$ cat src/rtl/note_sequencer_if.sv
// Handshake/bus bundle between a note_sequencer voice, its pattern/delta ROMs
// and the phase_generator it feeds.
interface note_sequencer_if #(
    parameter int STEP_BITS = 4,
    parameter int NOTE_BITS = 6,
    parameter int DUR_BITS  = 8
);
    logic                          i_start;
    logic                          i_stop;
    logic                          i_loop;
    logic                          i_tick;
    logic [STEP_BITS-1:0]          o_step_addr;
    logic [NOTE_BITS+DUR_BITS-1:0] i_step_data;
    logic [NOTE_BITS-1:0]          o_note_addr;
    logic [31:0]                   i_note_delta;
    logic [31:0]                   o_phase_delta;
    logic                          o_phase_delta_valid;
    logic                          o_busy;
    logic                          o_done;

    modport slave (
        input  i_start, i_stop, i_loop, i_tick, i_step_data, i_note_delta,
        output o_step_addr, o_note_addr, o_phase_delta, o_phase_delta_valid,
               o_busy, o_done
    );

    modport master (
        output i_start, i_stop, i_loop, i_tick, i_step_data, i_note_delta,
        input  o_step_addr, o_note_addr, o_phase_delta, o_phase_delta_valid,
               o_busy, o_done
    );
endinterface

$ cat src/rtl/note_sequencer.sv
// Walks a {note,duration} pattern ROM, looks each note up in a phase-delta
// table and strobes the delta into one phase_generator voice per step.
module note_sequencer #(
    parameter int STEP_BITS = 4,
    parameter int NOTE_BITS = 6,
    parameter int DUR_BITS  = 8
) (
    input  logic            i_clk,
    input  logic            i_rst,
    note_sequencer_if.slave bus
);
    typedef enum logic [2:0] {
        S_IDLE   = 3'd0,
        S_FETCH  = 3'd1,
        S_LATCH  = 3'd2,
        S_LOOKUP = 3'd3,
        S_LOAD   = 3'd4,
        S_HOLD   = 3'd5,
        S_DONE   = 3'd6
    } state_t;

    localparam logic [STEP_BITS-1:0] LAST_STEP = {STEP_BITS{1'b1}};
    localparam logic [DUR_BITS-1:0]  ONE_TICK  = DUR_BITS'(1);

    state_t                r_state;
    logic [STEP_BITS-1:0]  r_step_addr;
    logic [NOTE_BITS-1:0]  r_note_addr;
    logic [NOTE_BITS-1:0]  r_note;
    logic [DUR_BITS-1:0]   r_dur;
    logic [DUR_BITS-1:0]   r_counter;
    logic [31:0]           r_phase_delta;
    logic                  r_valid;
    logic                  r_busy;
    logic                  r_done;

    logic [NOTE_BITS-1:0]  w_step_note;
    logic [DUR_BITS-1:0]   w_step_dur;

    assign w_step_note = bus.i_step_data[NOTE_BITS+DUR_BITS-1:DUR_BITS];
    assign w_step_dur  = bus.i_step_data[DUR_BITS-1:0];

    assign bus.o_step_addr         = r_step_addr;
    assign bus.o_note_addr         = r_note_addr;
    assign bus.o_phase_delta       = r_phase_delta;
    assign bus.o_phase_delta_valid = r_valid;
    assign bus.o_busy              = r_busy;
    assign bus.o_done              = r_done;

    // Sequencer FSM with all outputs registered.
    always_ff @(posedge i_clk) begin
        if (i_rst) begin
            r_state       <= S_IDLE;
            r_step_addr   <= {STEP_BITS{1'b0}};
            r_note_addr   <= {NOTE_BITS{1'b0}};
            r_note        <= {NOTE_BITS{1'b0}};
            r_dur         <= {DUR_BITS{1'b0}};
            r_counter     <= {DUR_BITS{1'b0}};
            r_phase_delta <= 32'd0;
            r_valid       <= 1'b0;
            r_busy        <= 1'b0;
            r_done        <= 1'b0;
        end else begin
            r_valid <= 1'b0;
            r_done  <= 1'b0;
            if ((r_state != S_IDLE) && bus.i_stop) begin
                // DONE already carries delta 0 and a strobe, so no second strobe there.
                r_state       <= S_IDLE;
                r_busy        <= 1'b0;
                r_phase_delta <= 32'd0;
                r_valid       <= (r_state != S_DONE);
            end else begin
                case (r_state)
                    S_IDLE: begin
                        if (bus.i_start) begin
                            r_step_addr <= {STEP_BITS{1'b0}};
                            r_busy      <= 1'b1;
                            r_state     <= S_FETCH;
                        end else begin
                            r_state <= S_IDLE;
                        end
                    end
                    S_FETCH: r_state <= S_LATCH;
                    S_LATCH: begin
                        r_note <= w_step_note;
                        r_dur  <= w_step_dur;
                        if (w_step_dur != {DUR_BITS{1'b0}}) begin
                            r_note_addr <= w_step_note;
                            r_state     <= S_LOOKUP;
                        end else if (bus.i_loop) begin
                            r_step_addr <= {STEP_BITS{1'b0}};
                            r_state     <= S_FETCH;
                        end else begin
                            r_phase_delta <= 32'd0;
                            r_valid       <= 1'b1;
                            r_done        <= 1'b1;
                            r_state       <= S_DONE;
                        end
                    end
                    S_LOOKUP: r_state <= S_LOAD;
                    S_LOAD: begin
                        r_phase_delta <= (r_note == {NOTE_BITS{1'b0}}) ? 32'd0 : bus.i_note_delta;
                        r_valid       <= 1'b1;
                        r_counter     <= r_dur;
                        r_state       <= S_HOLD;
                    end
                    S_HOLD: begin
                        if (!bus.i_tick) begin
                            r_state <= S_HOLD;
                        end else if (r_counter != ONE_TICK) begin
                            r_counter <= r_counter - ONE_TICK;
                        end else if (r_step_addr != LAST_STEP) begin
                            r_step_addr <= r_step_addr + {{(STEP_BITS-1){1'b0}}, 1'b1};
                            r_state     <= S_FETCH;
                        end else if (bus.i_loop) begin
                            r_step_addr <= {STEP_BITS{1'b0}};
                            r_state     <= S_FETCH;
                        end else begin
                            r_phase_delta <= 32'd0;
                            r_valid       <= 1'b1;
                            r_done        <= 1'b1;
                            r_state       <= S_DONE;
                        end
                    end
                    S_DONE: begin
                        r_busy  <= 1'b0;
                        r_state <= S_IDLE;
                    end
                    default: begin
                        r_busy  <= 1'b0;
                        r_state <= S_IDLE;
                    end
                endcase
            end
        end
    end
endmodule
$ cat src/flat_wrapper.sv
// flat-port wrapper written by rule: the top's interface ports become plain ports
module note_sequencer_flat 
#(
    parameter int STEP_BITS = 4,
    parameter int NOTE_BITS = 6,
    parameter int DUR_BITS  = 8
)
  (i_clk, i_rst, bus_i_start, bus_i_stop, bus_i_loop, bus_i_tick, bus_i_step_data, bus_i_note_delta, bus_o_step_addr, bus_o_note_addr, bus_o_phase_delta, bus_o_phase_delta_valid, bus_o_busy, bus_o_done);
  note_sequencer_if #(.STEP_BITS(STEP_BITS), .NOTE_BITS(NOTE_BITS), .DUR_BITS(DUR_BITS)) bus_i ();
  input  logic i_clk;
  input  logic i_rst;
  input wire logic [$bits(bus_i.i_start)-1:0] bus_i_start;
  input wire logic [$bits(bus_i.i_stop)-1:0] bus_i_stop;
  input wire logic [$bits(bus_i.i_loop)-1:0] bus_i_loop;
  input wire logic [$bits(bus_i.i_tick)-1:0] bus_i_tick;
  input wire logic [$bits(bus_i.i_step_data)-1:0] bus_i_step_data;
  input wire logic [$bits(bus_i.i_note_delta)-1:0] bus_i_note_delta;
  output wire logic [$bits(bus_i.o_step_addr)-1:0] bus_o_step_addr;
  output wire logic [$bits(bus_i.o_note_addr)-1:0] bus_o_note_addr;
  output wire logic [$bits(bus_i.o_phase_delta)-1:0] bus_o_phase_delta;
  output wire logic [$bits(bus_i.o_phase_delta_valid)-1:0] bus_o_phase_delta_valid;
  output wire logic [$bits(bus_i.o_busy)-1:0] bus_o_busy;
  output wire logic [$bits(bus_i.o_done)-1:0] bus_o_done;
  assign bus_i.i_start = bus_i_start;
  assign bus_i.i_stop = bus_i_stop;
  assign bus_i.i_loop = bus_i_loop;
  assign bus_i.i_tick = bus_i_tick;
  assign bus_i.i_step_data = bus_i_step_data;
  assign bus_i.i_note_delta = bus_i_note_delta;
  assign bus_o_step_addr = bus_i.o_step_addr;
  assign bus_o_note_addr = bus_i.o_note_addr;
  assign bus_o_phase_delta = bus_i.o_phase_delta;
  assign bus_o_phase_delta_valid = bus_i.o_phase_delta_valid;
  assign bus_o_busy = bus_i.o_busy;
  assign bus_o_done = bus_i.o_done;
  note_sequencer #(.STEP_BITS(STEP_BITS), .NOTE_BITS(NOTE_BITS), .DUR_BITS(DUR_BITS)) u_core (.i_clk(i_clk), .i_rst(i_rst), .bus(bus_i));
endmodule
$ cat config.mk
export PLATFORM = asap7
export DESIGN_NAME = note_sequencer_flat
export DESIGN_NICKNAME = d
export VERILOG_FILES = /design/src/rtl/note_sequencer_if.sv /design/src/rtl/note_sequencer.sv /design/src/flat_wrapper.sv
export SDC_FILE = /design/constraint.sdc
export NUM_CORES = 1
export LEC_CHECK = 0
export ABC_AREA = 1
export BUFFER_PORTS_ARGS = -buffer_cell BUFx4_ASAP7_75t_R
export CAP_MARGIN = 0
export CORE_MARGIN = 1
export CORE_UTILIZATION = 30
export CORNER = TC
export CTS_CLUSTER_SIZE = 30
export DETAILED_ROUTE_END_ITERATION = 12
export HOLD_SLACK_MARGIN = 15.0
export PLACE_DENSITY = 0.57
export SLEW_MARGIN = 20
export SYNTH_ARGS = -nofsm -noshare
export SYNTH_HDL_FRONTEND = slang
export SYNTH_SLANG_ARGS = --single-unit
$ cat constraint.sdc
# times in ps, capacitances in fF
create_clock -name i_clk -period 370 [get_ports i_clk]
set_clock_uncertainty 5 [all_clocks]
set_input_delay 55.5 -clock i_clk [delete_from_list [all_inputs] [get_ports i_clk]]
set_output_delay 55.5 -clock i_clk [all_outputs]
set_load 1 [all_outputs]
==> results of run 1 <==
==> cell families (layout without fill, tap and decap cells) <==
group	after synthesis	count (layout)	share of synthesized area [%]
xor+xnor	3	3	0.8023
compound gates	151	151	28.40
buf+inv	101	233	9.579
flops	70	70	34.04
simple gates	143	143	27.18
==> per-layer routing <==
| layer | vias up | global-route usage (%) |
|---|---|---|
| M7 | - | 0 |
| M6 | 0 | 0 |
| M1 | 1783 | - |
| M2 | 2271 | 14.37 |
| M5 | 0 | 1.932 |
| M3 | 176 | 11.78 |
| M4 | 50 | 2.145 |
==> critical path: cells and delay by family, from the launching register on <==
family | cells | cell delay, ps
AO/OA/AOI/OAI | 1 | 26
buffers and inverters | 3 | 78
flip-flops | 1 | 92
AND/OR/NAND/NOR | 4 | 112
==> metrics by stage <==
stage	cell area, sq um	instances	setup WS, ps	hold slack, ps
after CTS	76.82	702	41.53	15.14
after floorplan	59.97	468	85.48	45.21
after global routing	76.97	704	22.83	15.86
after global placement	71.76	653	44.68	58.08
final	76.97	704	41.63	18.24
after detailed placement	71.76	653	44.47	58.80
==> how the worst max path moves through the flow <==
stage | start | end | slack, ps | depth (start not counted)
final | u_core.r_state[2] | u_core.bus.o_note_addr[3] | 42 | 8
after global routing | u_core.r_state[2] | u_core.bus.o_note_addr[3] | 23 | 8
after CTS | u_core.r_state[2] | u_core.bus.o_note_addr[3] | 42 | 8
after detailed placement | u_core.r_state[2] | u_core.bus.o_note_addr[4] | 44 | 8
after global placement | u_core.r_state[2] | u_core.bus.o_note_addr[3] | 45 | 8
after floorplan | u_core.r_state[1] | u_core.bus.o_phase_delta[2] | 85 | 9
==> flip-flops by register name, summed over array words and instances (netlist names) <==
| register | flops |
|---|---|
| u_core.r_note | 6 |
| u_core.r_state | 3 |
| u_core.bus.o_busy | 1 |
| u_core.bus.o_phase_delta | 32 |
| u_core.r_dur | 8 |
| u_core.bus.o_note_addr | 6 |
| u_core.r_counter | 8 |
| u_core.bus.o_step_addr | 4 |
| u_core.bus.o_phase_delta_valid | 1 |
| u_core.bus.o_done | 1 |
==> layout make-up <==
class	instances	area (sq um)	share of cell area, %
clock buffer	9	0.9185	1.193
clock inverter	7	1.735	2.254
inverter	73	3.339	4.338
timing repair buffer	144	13.72	17.83
multi-input combinational	297	33.81	43.93
tap	104	3.033	3.940
sequential	70	20.41	26.52
==> layout by cell type (no fill, tap or decap), types with 2 or more instances in the layout <==
master / Yosys / final
AND3x1: 6 / 6
BUFx4: 0 / 105
NOR2x1: 33 / 33
AOI22x1: 2 / 2
BUFx6f: 1 / 4
AND2x2: 7 / 7
AO21x1: 14 / 14
AOI21x1: 52 / 52
OA211x2: 10 / 10
OA21x2: 22 / 22
INVx2: 5 / 5
NOR2x2: 3 / 3
OR3x1: 2 / 2
OAI21x1: 49 / 49
DFFHQNx1: 70 / 70
INVx1: 66 / 66
CKINVDCx6p67: 0 / 3
BUFx3: 8 / 9
OR2x2: 3 / 3
NAND2x2: 5 / 5
NAND2x1: 37 / 37
BUFx2: 15 / 35
NAND3x1: 44 / 44
XOR2x2: 3 / 3
==> power groups by stage <==
stage	Sequential, mW	Combinational [mW]	Clock [mW]
2_1_floorplan	0.259	0.148	0
4_1_cts	0.253	0.186	0.171
3_3_place_gp	0.263	0.179	0
6_report	0.253	0.184	0.167
3_5_place_dp	0.263	0.179	0
5_1_grt	0.254	0.194	0.178
==> what timing repair did <==
item,4_1_cts,5_1_grt
hold buffers,33,2
hold endpoints to repair,43,2
resized for setup,0,0
==> impl_metrics.yaml, run 1 <==
clocking:
  cts_tree: "done"
  cts_setup_buffers: 0
  ctsHtreeMaxLevel: 3
  insertion_delay_ps: 67
  cts_buffers: 9
  clk_path_buf_depth: 2
  clk_root_buffer_cell: "BUFx4"
  clkTransAtPathRegs_ps: 28
  clock_sink_count: 70
floorplan:
  die-height_um: 16.14
  dieArea_sq_um: 260.4
  io-pin-count: 97
  die_width_um: 16.14
  fp.coreArea_sq_um: 197.9
  start_util_pct: 30.31
  floorplan.rows: 52
setup_path:
  path_max_fanout: 10
  rr_startpoint: "u_core.r_state[2]"
  timing.critical_path.arrival_ps: 378
  critPathLaunchType: "register"
  critical_path_class: "reg2reg"
  worstReg2RegEnd: "u_core.bus.o_note_addr[3]"
  timing.critical_path.cells: "INVx4 > NOR2x1 > NAND2x2 > NOR2x2 > INVx3 > NOR2x1 > INVx2 > OA21x2"
  worst-endpoint-required_ps: 419
  critPathMaxStageDelay_ps: 92
  reg2reg_slack_ps: 42
  crit_slowest_cell: "DFFHQNx1"
  timing.critical_path.mode_cell: "NOR2x1"
  r2r_cells: 8
  end_kind: "register"
placed_design:
  global_placer_s_final_weighted_congestion: 0.5372
  numPortBuffers: 96
  dp.final_hpwl_um: 975.9
synth:
  post-synth-top-area-fraction_pct: 34.04
  synth_most_common_cell: "DFFHQNx1"
  share_of_async_settable_or_async_resettable_flops_after_synthesis_pct: 0
  synthCells: 468
  syn_warnings: 1
  ys_types: 30
  netlist_top_cells_count: "DFFHQNx1 (70), INVx1 (66), AOI21x1 (52)"
  ys_top_cells_by_area: "DFFHQNx1 (34%), NAND3x1 (12%), AOI21x1 (10%)"
  postSynthRegisterBits: 70
  seq_area_frac_synth_pct: 34.04
  post-synth-top-area-cell: "DFFHQNx1"
  synth_nets: 520
  synthesized_cell_area_sq_um: 59.97
  dominantRegCellSynth: "DFFHQNx1"
  syn-mean-instance-area_sq_um: 0.1281
detailed_routing:
  postRouteWirelength_um: 1280
  routed_length_on_m3_um: 606
  drt_pre_antenna_iters: 5
  detail_route.drc_violations: 0
  drt_iter0_markers: 109
  post_drt_via_cell_ratio: 6.080
  m2_length_um: 543
  route.vias.total: 4280
  route.antenna.remaining_nets: 0
  drt-wirelength-per-cell_um: 1.818
  m4_wl_um: 90
  routed.top_layer: "M5"
finish:
  antenna_cells_inserted: 0
  design.final.nets: 647
  drive_above_1_share_pct: 36.83
  fillerInstances: 938
  fin_util_pct: 38.90
  area.growth.synth_to_final_pct: 28.35
timing:
  timing_hold_violations_final: 0
  setup_repair_after_global_routing_missed_its_margin: "false"
  setup_viol: 0
  period_minus_slack_ps: 328.4
  totalNegativeSetupSlack_ps: 0
  timing.max_slew.rel_slack_pct: 51.43
  max_clk_rate_mhz: 3045
  worstMarginPinSlew_ps: 155.4
  maxSlewViolCount: 0
  period_share_pct: 88.75
power:
  power.share.combinational_pct: 30.5
  internal-power_uw: 369.4
  pleak_nw: 73.97
  clockPowerShare_pct: 27.6
  power.ir.vdd_worst_mv: 2.196
  total_switching_power_uw: 234.7
  p_sw_share_pct: 38.84
  power.total_uw: 604.2
  pwr_density_cell_nw_per_um2: 7850
  p_seq_share_pct: 41.9
min_path:
  end_point_of_the_worst_hold_path: "u_core.bus.o_phase_delta[30]"
  whs_path_depth: 3
  holdCritPathClass: "in2reg"
  worst_hold_startpoint: "bus_i_note_delta[30]"
run_status:
  result_of_the_run: "finished, final reports clean"
global_routing:
  grt_max_degree: 34
  grt.overflow.total: 0
  first_pass_grt_wire_length_um: 2082
  grt_use_total_pct: 6.191
  first_global_vias: 4252
flow_run:
  max_cap_viol_count: 0
(Power assumes the default switching activity.)
==> run 2: changes to the inputs <==
--- a/config.mk
+++ b/config.mk
@@ -15,6 +15,7 @@
 export DETAILED_ROUTE_END_ITERATION = 12
 export HOLD_SLACK_MARGIN = 15.0
 export PLACE_DENSITY = 0.57
+export RECOVER_POWER = 100
 export SLEW_MARGIN = 20
 export SYNTH_ARGS = -nofsm -noshare
 export SYNTH_HDL_FRONTEND = slang
==> run 2 against run 1 <==
  * Setup slack worse by 17 ps
  * Largest power group unchanged
  * Die area stayed put
  * Sequential share of layout area is 0.076 points higher
  * Global-route usage stayed put
  * Largest cell class unchanged
  * Non-clock buffer count stayed put
  * Highest routed layer unchanged
==> impl_metrics.yaml, run 2 (same netlist as run 1, synthesis figures left out) <==
run_status:
  result_of_the_run: "finished, final reports clean"
setup_path:
  critPathLaunchType: "register"
  timing.critical_path.arrival_ps: 390
  worst-endpoint-required_ps: 415
  rr_startpoint: "u_core.r_state[1]"
  path_max_fanout: 12
  end_kind: "register"
  critical_path_class: "reg2reg"
  worstSetupStartpoint: "u_core.r_state[1]"
clocking:
  cts_setup_buffers: 0
  cts_buffers: 9
  clock_sink_count: 70
  cts_tree: "done"
  insertion_delay_ps: 67
  clk_root_buffer_cell: "BUFx4"
  ctsHtreeMaxLevel: 3
  clkTransAtPathRegs_ps: 30
  clk_path_buf_depth: 2
detailed_routing:
  routed_length_on_m3_um: 607
  m2_length_um: 544
  route.antenna.remaining_nets: 0
  drt_pre_antenna_iters: 5
  postRouteWirelength_um: 1282
  m4_wl_um: 91
  route.vias.total: 4277
  drt-wirelength-per-cell_um: 1.821
  routed.top_layer: "M5"
  detail_route.drc_violations: 0
  drt_iter0_markers: 114
  post_drt_via_cell_ratio: 6.075
placed_design:
  numPortBuffers: 96
  global_placer_s_final_weighted_congestion: 0.5372
  dp.final_hpwl_um: 975.9
  pre_cts_ws_ps: 44.47
  place.detailed.instances: 653
global_routing:
  grt_use_total_pct: 6.191
  grt.overflow.total: 0
  first_pass_grt_wire_length_um: 2082
  grt_max_degree: 34
  first_global_vias: 4252
power:
  p_seq_share_pct: 41.9
  power.ir.vdd_worst_mv: 2.195
  p_sw_share_pct: 38.79
  internal-power_uw: 368.9
  power.share.combinational_pct: 30.4
  pleak_nw: 73.41
  total_switching_power_uw: 233.9
  clockPowerShare_pct: 27.7
  pwr_density_cell_nw_per_um2: 7856
timing:
  worstMarginPinSlew_ps: 226.1
  max_clk_rate_mhz: 2899
  timing.max_slew.rel_slack_pct: 29.33
  fin_ws_ps: 25.03
  setup_repair_after_global_routing_missed_its_margin: "false"
  period_share_pct: 93.23
  maxSlewViolCount: 0
  period_minus_slack_ps: 345.0
  setup_viol: 0
  totalNegativeSetupSlack_ps: 0
  timing_hold_violations_final: 0
finish:
  count_of_placed_standard_cells_in_the_final_layout_fillers_left_out: 704
  drive_above_1_share_pct: 36.17
  layout_commonest_cell: "BUFx4"
  most-common-layout-cells: "BUFx4 (105), DFFHQNx1 (70), INVx1 (68), AOI21x1 (52), OAI21x1 (49)"
  fillerInstances: 943
  area.growth.synth_to_final_pct: 27.98
  largest_register_ffs: 32
  design.final.nets: 647
  antenna_cells_inserted: 0
floorplan:
  io-pin-count: 97
  die_width_um: 16.14
  floorplan.rows: 52
  dieArea_sq_um: 260.4
  start_util_pct: 30.31
  die-height_um: 16.14
  fp.coreArea_sq_um: 197.9
flow_run:
  max_cap_viol_count: 0
min_path:
  worst_hold_startpoint: "bus_i_note_delta[30]"
  holdCritPathClass: "in2reg"
==> run 2: changes by cell type in the layout (fill, tap and decap cells not counted), moves of 2 or more <==
cell	previous run	this run
BUFx2	35	40
INVx2	5	3
BUFx3	9	4
INVx1	66	68
==> run 2: path summary, 6_finish.rpt <==
check | to | slack, ps | depth (start not counted)
hold / removal | u_core.bus.o_phase_delta[30] | 18 | 3
setup reg to reg | u_core.bus.o_phase_delta[8] | 25 | 9
setup / recovery | u_core.bus.o_phase_delta[8] | 25 | 9
hold reg to reg | u_core.bus.o_phase_delta[24] | 58 | 3
==> run 2: worst max-delay path, stage by stage, from the launching register on <==
cell	delay [ps]
DFFHQNx1	82
INVx1	30
NOR2x1	33
NAND2x2	19
AOI21x1	29
INVx2	15
NAND2x2	40
BUFx6f	40
OAI21x1	14
AOI21x1	14
==> run 2: metal layers <==
layer	GRT usage (%)	vias up
M1	-	1783
M2	14.37	2266
M3	11.78	180
M4	2.145	48
M5	1.932	0
M6	0	0
M7	0	-
==> run 2: cell type report <==
class / instances / area, sq um / area share, %
tap: 104 / 3.033 / 3.951
clock inverter: 7 / 1.735 / 2.261
timing repair buffer: 144 / 13.65 / 17.78
inverter: 73 / 3.310 / 4.312
sequential: 70 / 20.41 / 26.60
clock buffer: 9 / 0.9185 / 1.197
multi-input combinational: 297 / 33.69 / 43.90
==> run 2: per-stage QoR <==
step                total power [mW]  cell area [sq um]  util (%)  hold slack [ps]
global route                  0.6243              76.75     38.79            15.86
CTS                           0.6096              76.82     38.82            15.14
global placement              0.4417              71.76     36.27            58.08
detailed placement            0.4425              71.76     36.27            58.80
floorplan                     0.4068              59.97         -            45.21
finish                        0.6029              76.75     38.79            18.16
==> run 2: what timing repair did <==
| action | in CTS | in global routing |
|---|---|---|
| gates resized for setup | 0 | 0 |
| endpoints found under the setup margin | 0 | 0 |
| hold buffers | 33 | 2 |
| hold endpoints to repair | 43 | 2 |
==> run 2: power by group through the flow <==
stage / Clock [mW] / Sequential [mW] / Combinational (mW)
after global routing: 0.178 / 0.253 / 0.193
after floorplan: 0 / 0.259 / 0.148
after CTS: 0.171 / 0.253 / 0.186
after global placement: 0 / 0.263 / 0.179
after detailed placement: 0 / 0.263 / 0.179
final: 0.167 / 0.253 / 0.183
==> run 3: changes to the inputs <==
--- a/config.mk
+++ b/config.mk
@@ -14,7 +14,6 @@
 export CTS_CLUSTER_SIZE = 30
 export DETAILED_ROUTE_END_ITERATION = 12
 export HOLD_SLACK_MARGIN = 15.0
-export PLACE_DENSITY = 0.57
 export RECOVER_POWER = 100
 export SLEW_MARGIN = 20
 export SYNTH_ARGS = -nofsm -noshare
==> run 3 against run 2 <==
  * Design area shrank 2.6%
  * Maximum frequency grew 1.6%
  * Clock-buffer cell count grew 7
  * Setup slack gained 5.5 ps
  * Global-route usage shrank 0.19 points
  * Cell count shrank 3.3%
  * Power grew 5.1%
==> impl_metrics.yaml, run 3 (same netlist as run 1, synthesis figures left out) <==
setup_path:
  worst-endpoint-required_ps: 414
  timing.critical_path.arrival_ps: 384
  end_kind: "register"
  critPathLaunchType: "register"
  critPathMaxStageDelay_ps: 79
  critical_path_class: "reg2reg"
  timing.critical_path.cells: "INVx1 > NOR2x1 > NAND2x2 > AOI21x1 > NOR2x1 > NOR2x1 > BUFx2 > OR2x2 > AOI21x1"
  timing.critical_path.mode_cell: "NOR2x1"
  reg2reg_slack_ps: 30
  path_max_fanout: 11
  crit_slowest_cell: "DFFHQNx1"
clocking:
  post_cts.resized_instances: 0
  cts_tree: "done"
  clock_sink_count: 70
  clk_path_buf_depth: 2
  cts_buffers: 9
  clkTransAtPathRegs_ps: 22
  clk_root_buffer_cell: "BUFx4"
  cts_hold_repair.buffers: 1
  insertion_delay_ps: 64
  cts_setup_buffers: 0
  ctsHtreeMaxLevel: 3
timing:
  timing.max_slew.rel_slack_pct: 46.89
  maxSlewViolCount: 0
  setup_viol: 0
  worstMarginPinSlew_ps: 170.0
  max_clk_rate_mhz: 2946
  timing_hold_violations_final: 0
  totalNegativeSetupSlack_ps: 0
  period_share_pct: 91.76
  setup_repair_after_global_routing_missed_its_margin: "false"
  period_minus_slack_ps: 339.5
detailed_routing:
  route.antenna.remaining_nets: 0
  post_drt_via_cell_ratio: 6.253
  drt_pre_antenna_iters: 3
  drt_iter0_markers: 72
  detail_route.drc_violations: 0
  postRouteWirelength_um: 1260
  route.vias.total: 4258
  drt-wirelength-per-cell_um: 1.850
placed_design:
  numPortBuffers: 96
  global_placer_s_final_weighted_congestion: 0.5371
  dp.final_hpwl_um: 991.1
global_routing:
  first_pass_grt_wire_length_um: 2012
  grt.overflow.total: 0
  first_global_vias: 4145
  grt_use_total_pct: 6.005
  grt_max_degree: 35
finish:
  design.final.nets: 624
  most-common-layout-cells: "BUFx4 (105), DFFHQNx1 (70), INVx1 (67), AOI21x1 (52), OAI21x1 (49)"
  area.growth.synth_to_final_pct: 24.65
  drive_above_1_share_pct: 33.62
  layout_commonest_cell: "BUFx4"
  largest_register_ffs: 32
  antenna_cells_inserted: 0
power:
  power.ir.vdd_worst_mv: 2.390
  pwr_density_cell_nw_per_um2: 8475
  power.total_uw: 633.5
  pleak_nw: 73.04
flow_run:
  max_cap_viol_count: 0
floorplan:
  start_util_pct: 30.31
  fp.coreArea_sq_um: 197.9
  io-pin-count: 97
  die-height_um: 16.14
  die_width_um: 16.14
  dieArea_sq_um: 260.4
  floorplan.rows: 52
run_status:
  result_of_the_run: "finished, final reports clean"
min_path:
  holdCritPathClass: "in2reg"
-- run 3: changes by cell type in the layout (fill, tap and decap cells not counted), sizes merged --
cell	previous run	this run
INV	76	73
CKINVDC	4	0
BUF	153	137
-- run 3: final cells by class --
class / count / area (sq um)
clock buffer: 16 / 2.231
tap: 104 / 3.033
sequential: 70 / 20.41
multi-input combinational: 297 / 33.64
inverter: 73 / 3.324
timing repair buffer: 121 / 12.12
fill: 948 / 123.1
-- run 3: report_power, final --
part / switching [mW] / internal, mW / total (mW) / leakage [nW]
combinational: 0.118 / 0.0705 / 0.188 / 54.7
sequential: 0.00989 / 0.243 / 0.253 / 15.4
clock: 0.0780 / 0.114 / 0.192 / 2.98
-- run 3: worst paths after layout --
path / startpoint / end / cells after the start
max: u_core.r_state[1] / u_core.r_counter[3] / 9
min: bus_i_note_delta[20] / u_core.bus.o_phase_delta[20] / 3
max reg2reg: u_core.r_state[1] / u_core.r_counter[3] / 9
min reg2reg: u_core.bus.o_phase_delta[10] / u_core.bus.o_phase_delta[10] / 3
-- run 3: metal layers --
metal | vias to the layer above | wire (um) | track usage [%]
M1 | 1737 | - | -
M7 | - | 0 | 0
M5 | 0 | 46 | 2.165
M6 | 0 | 0 | 0
M4 | 53 | 101 | 2.220
M2 | 2259 | 520 | 13.55
M3 | 209 | 592 | 11.43
-- run 3: metrics by stage --
| stage | cell area, sq um | instances | utilization [%] | hold WS, ps | setup WS (ps) |
|---|---|---|---|---|---|
| 4_1_cts | 74.39 | 673 | 37.59 | 15.33 | 49.30 |
| 2_1_floorplan | 59.97 | 468 | - | 45.21 | 85.48 |
| 3_5_place_dp | 72.08 | 656 | 36.43 | 58.09 | 50.39 |
| 5_1_grt | 74.75 | 681 | 37.78 | 15.10 | 18.04 |
| 6_report | 74.75 | 681 | 37.78 | 20.21 | 30.50 |
| 3_3_place_gp | 72.08 | 656 | 36.43 | 57.57 | 59.70 |
-- run 3: critical path: cells and delay by family, from the launching register on --
kind	cells	cell delay (ps)
AO/OA/AOI/OAI	2	34
AND/OR/NAND/NOR	5	127
flip-flops	1	79
buffers and inverters	2	76
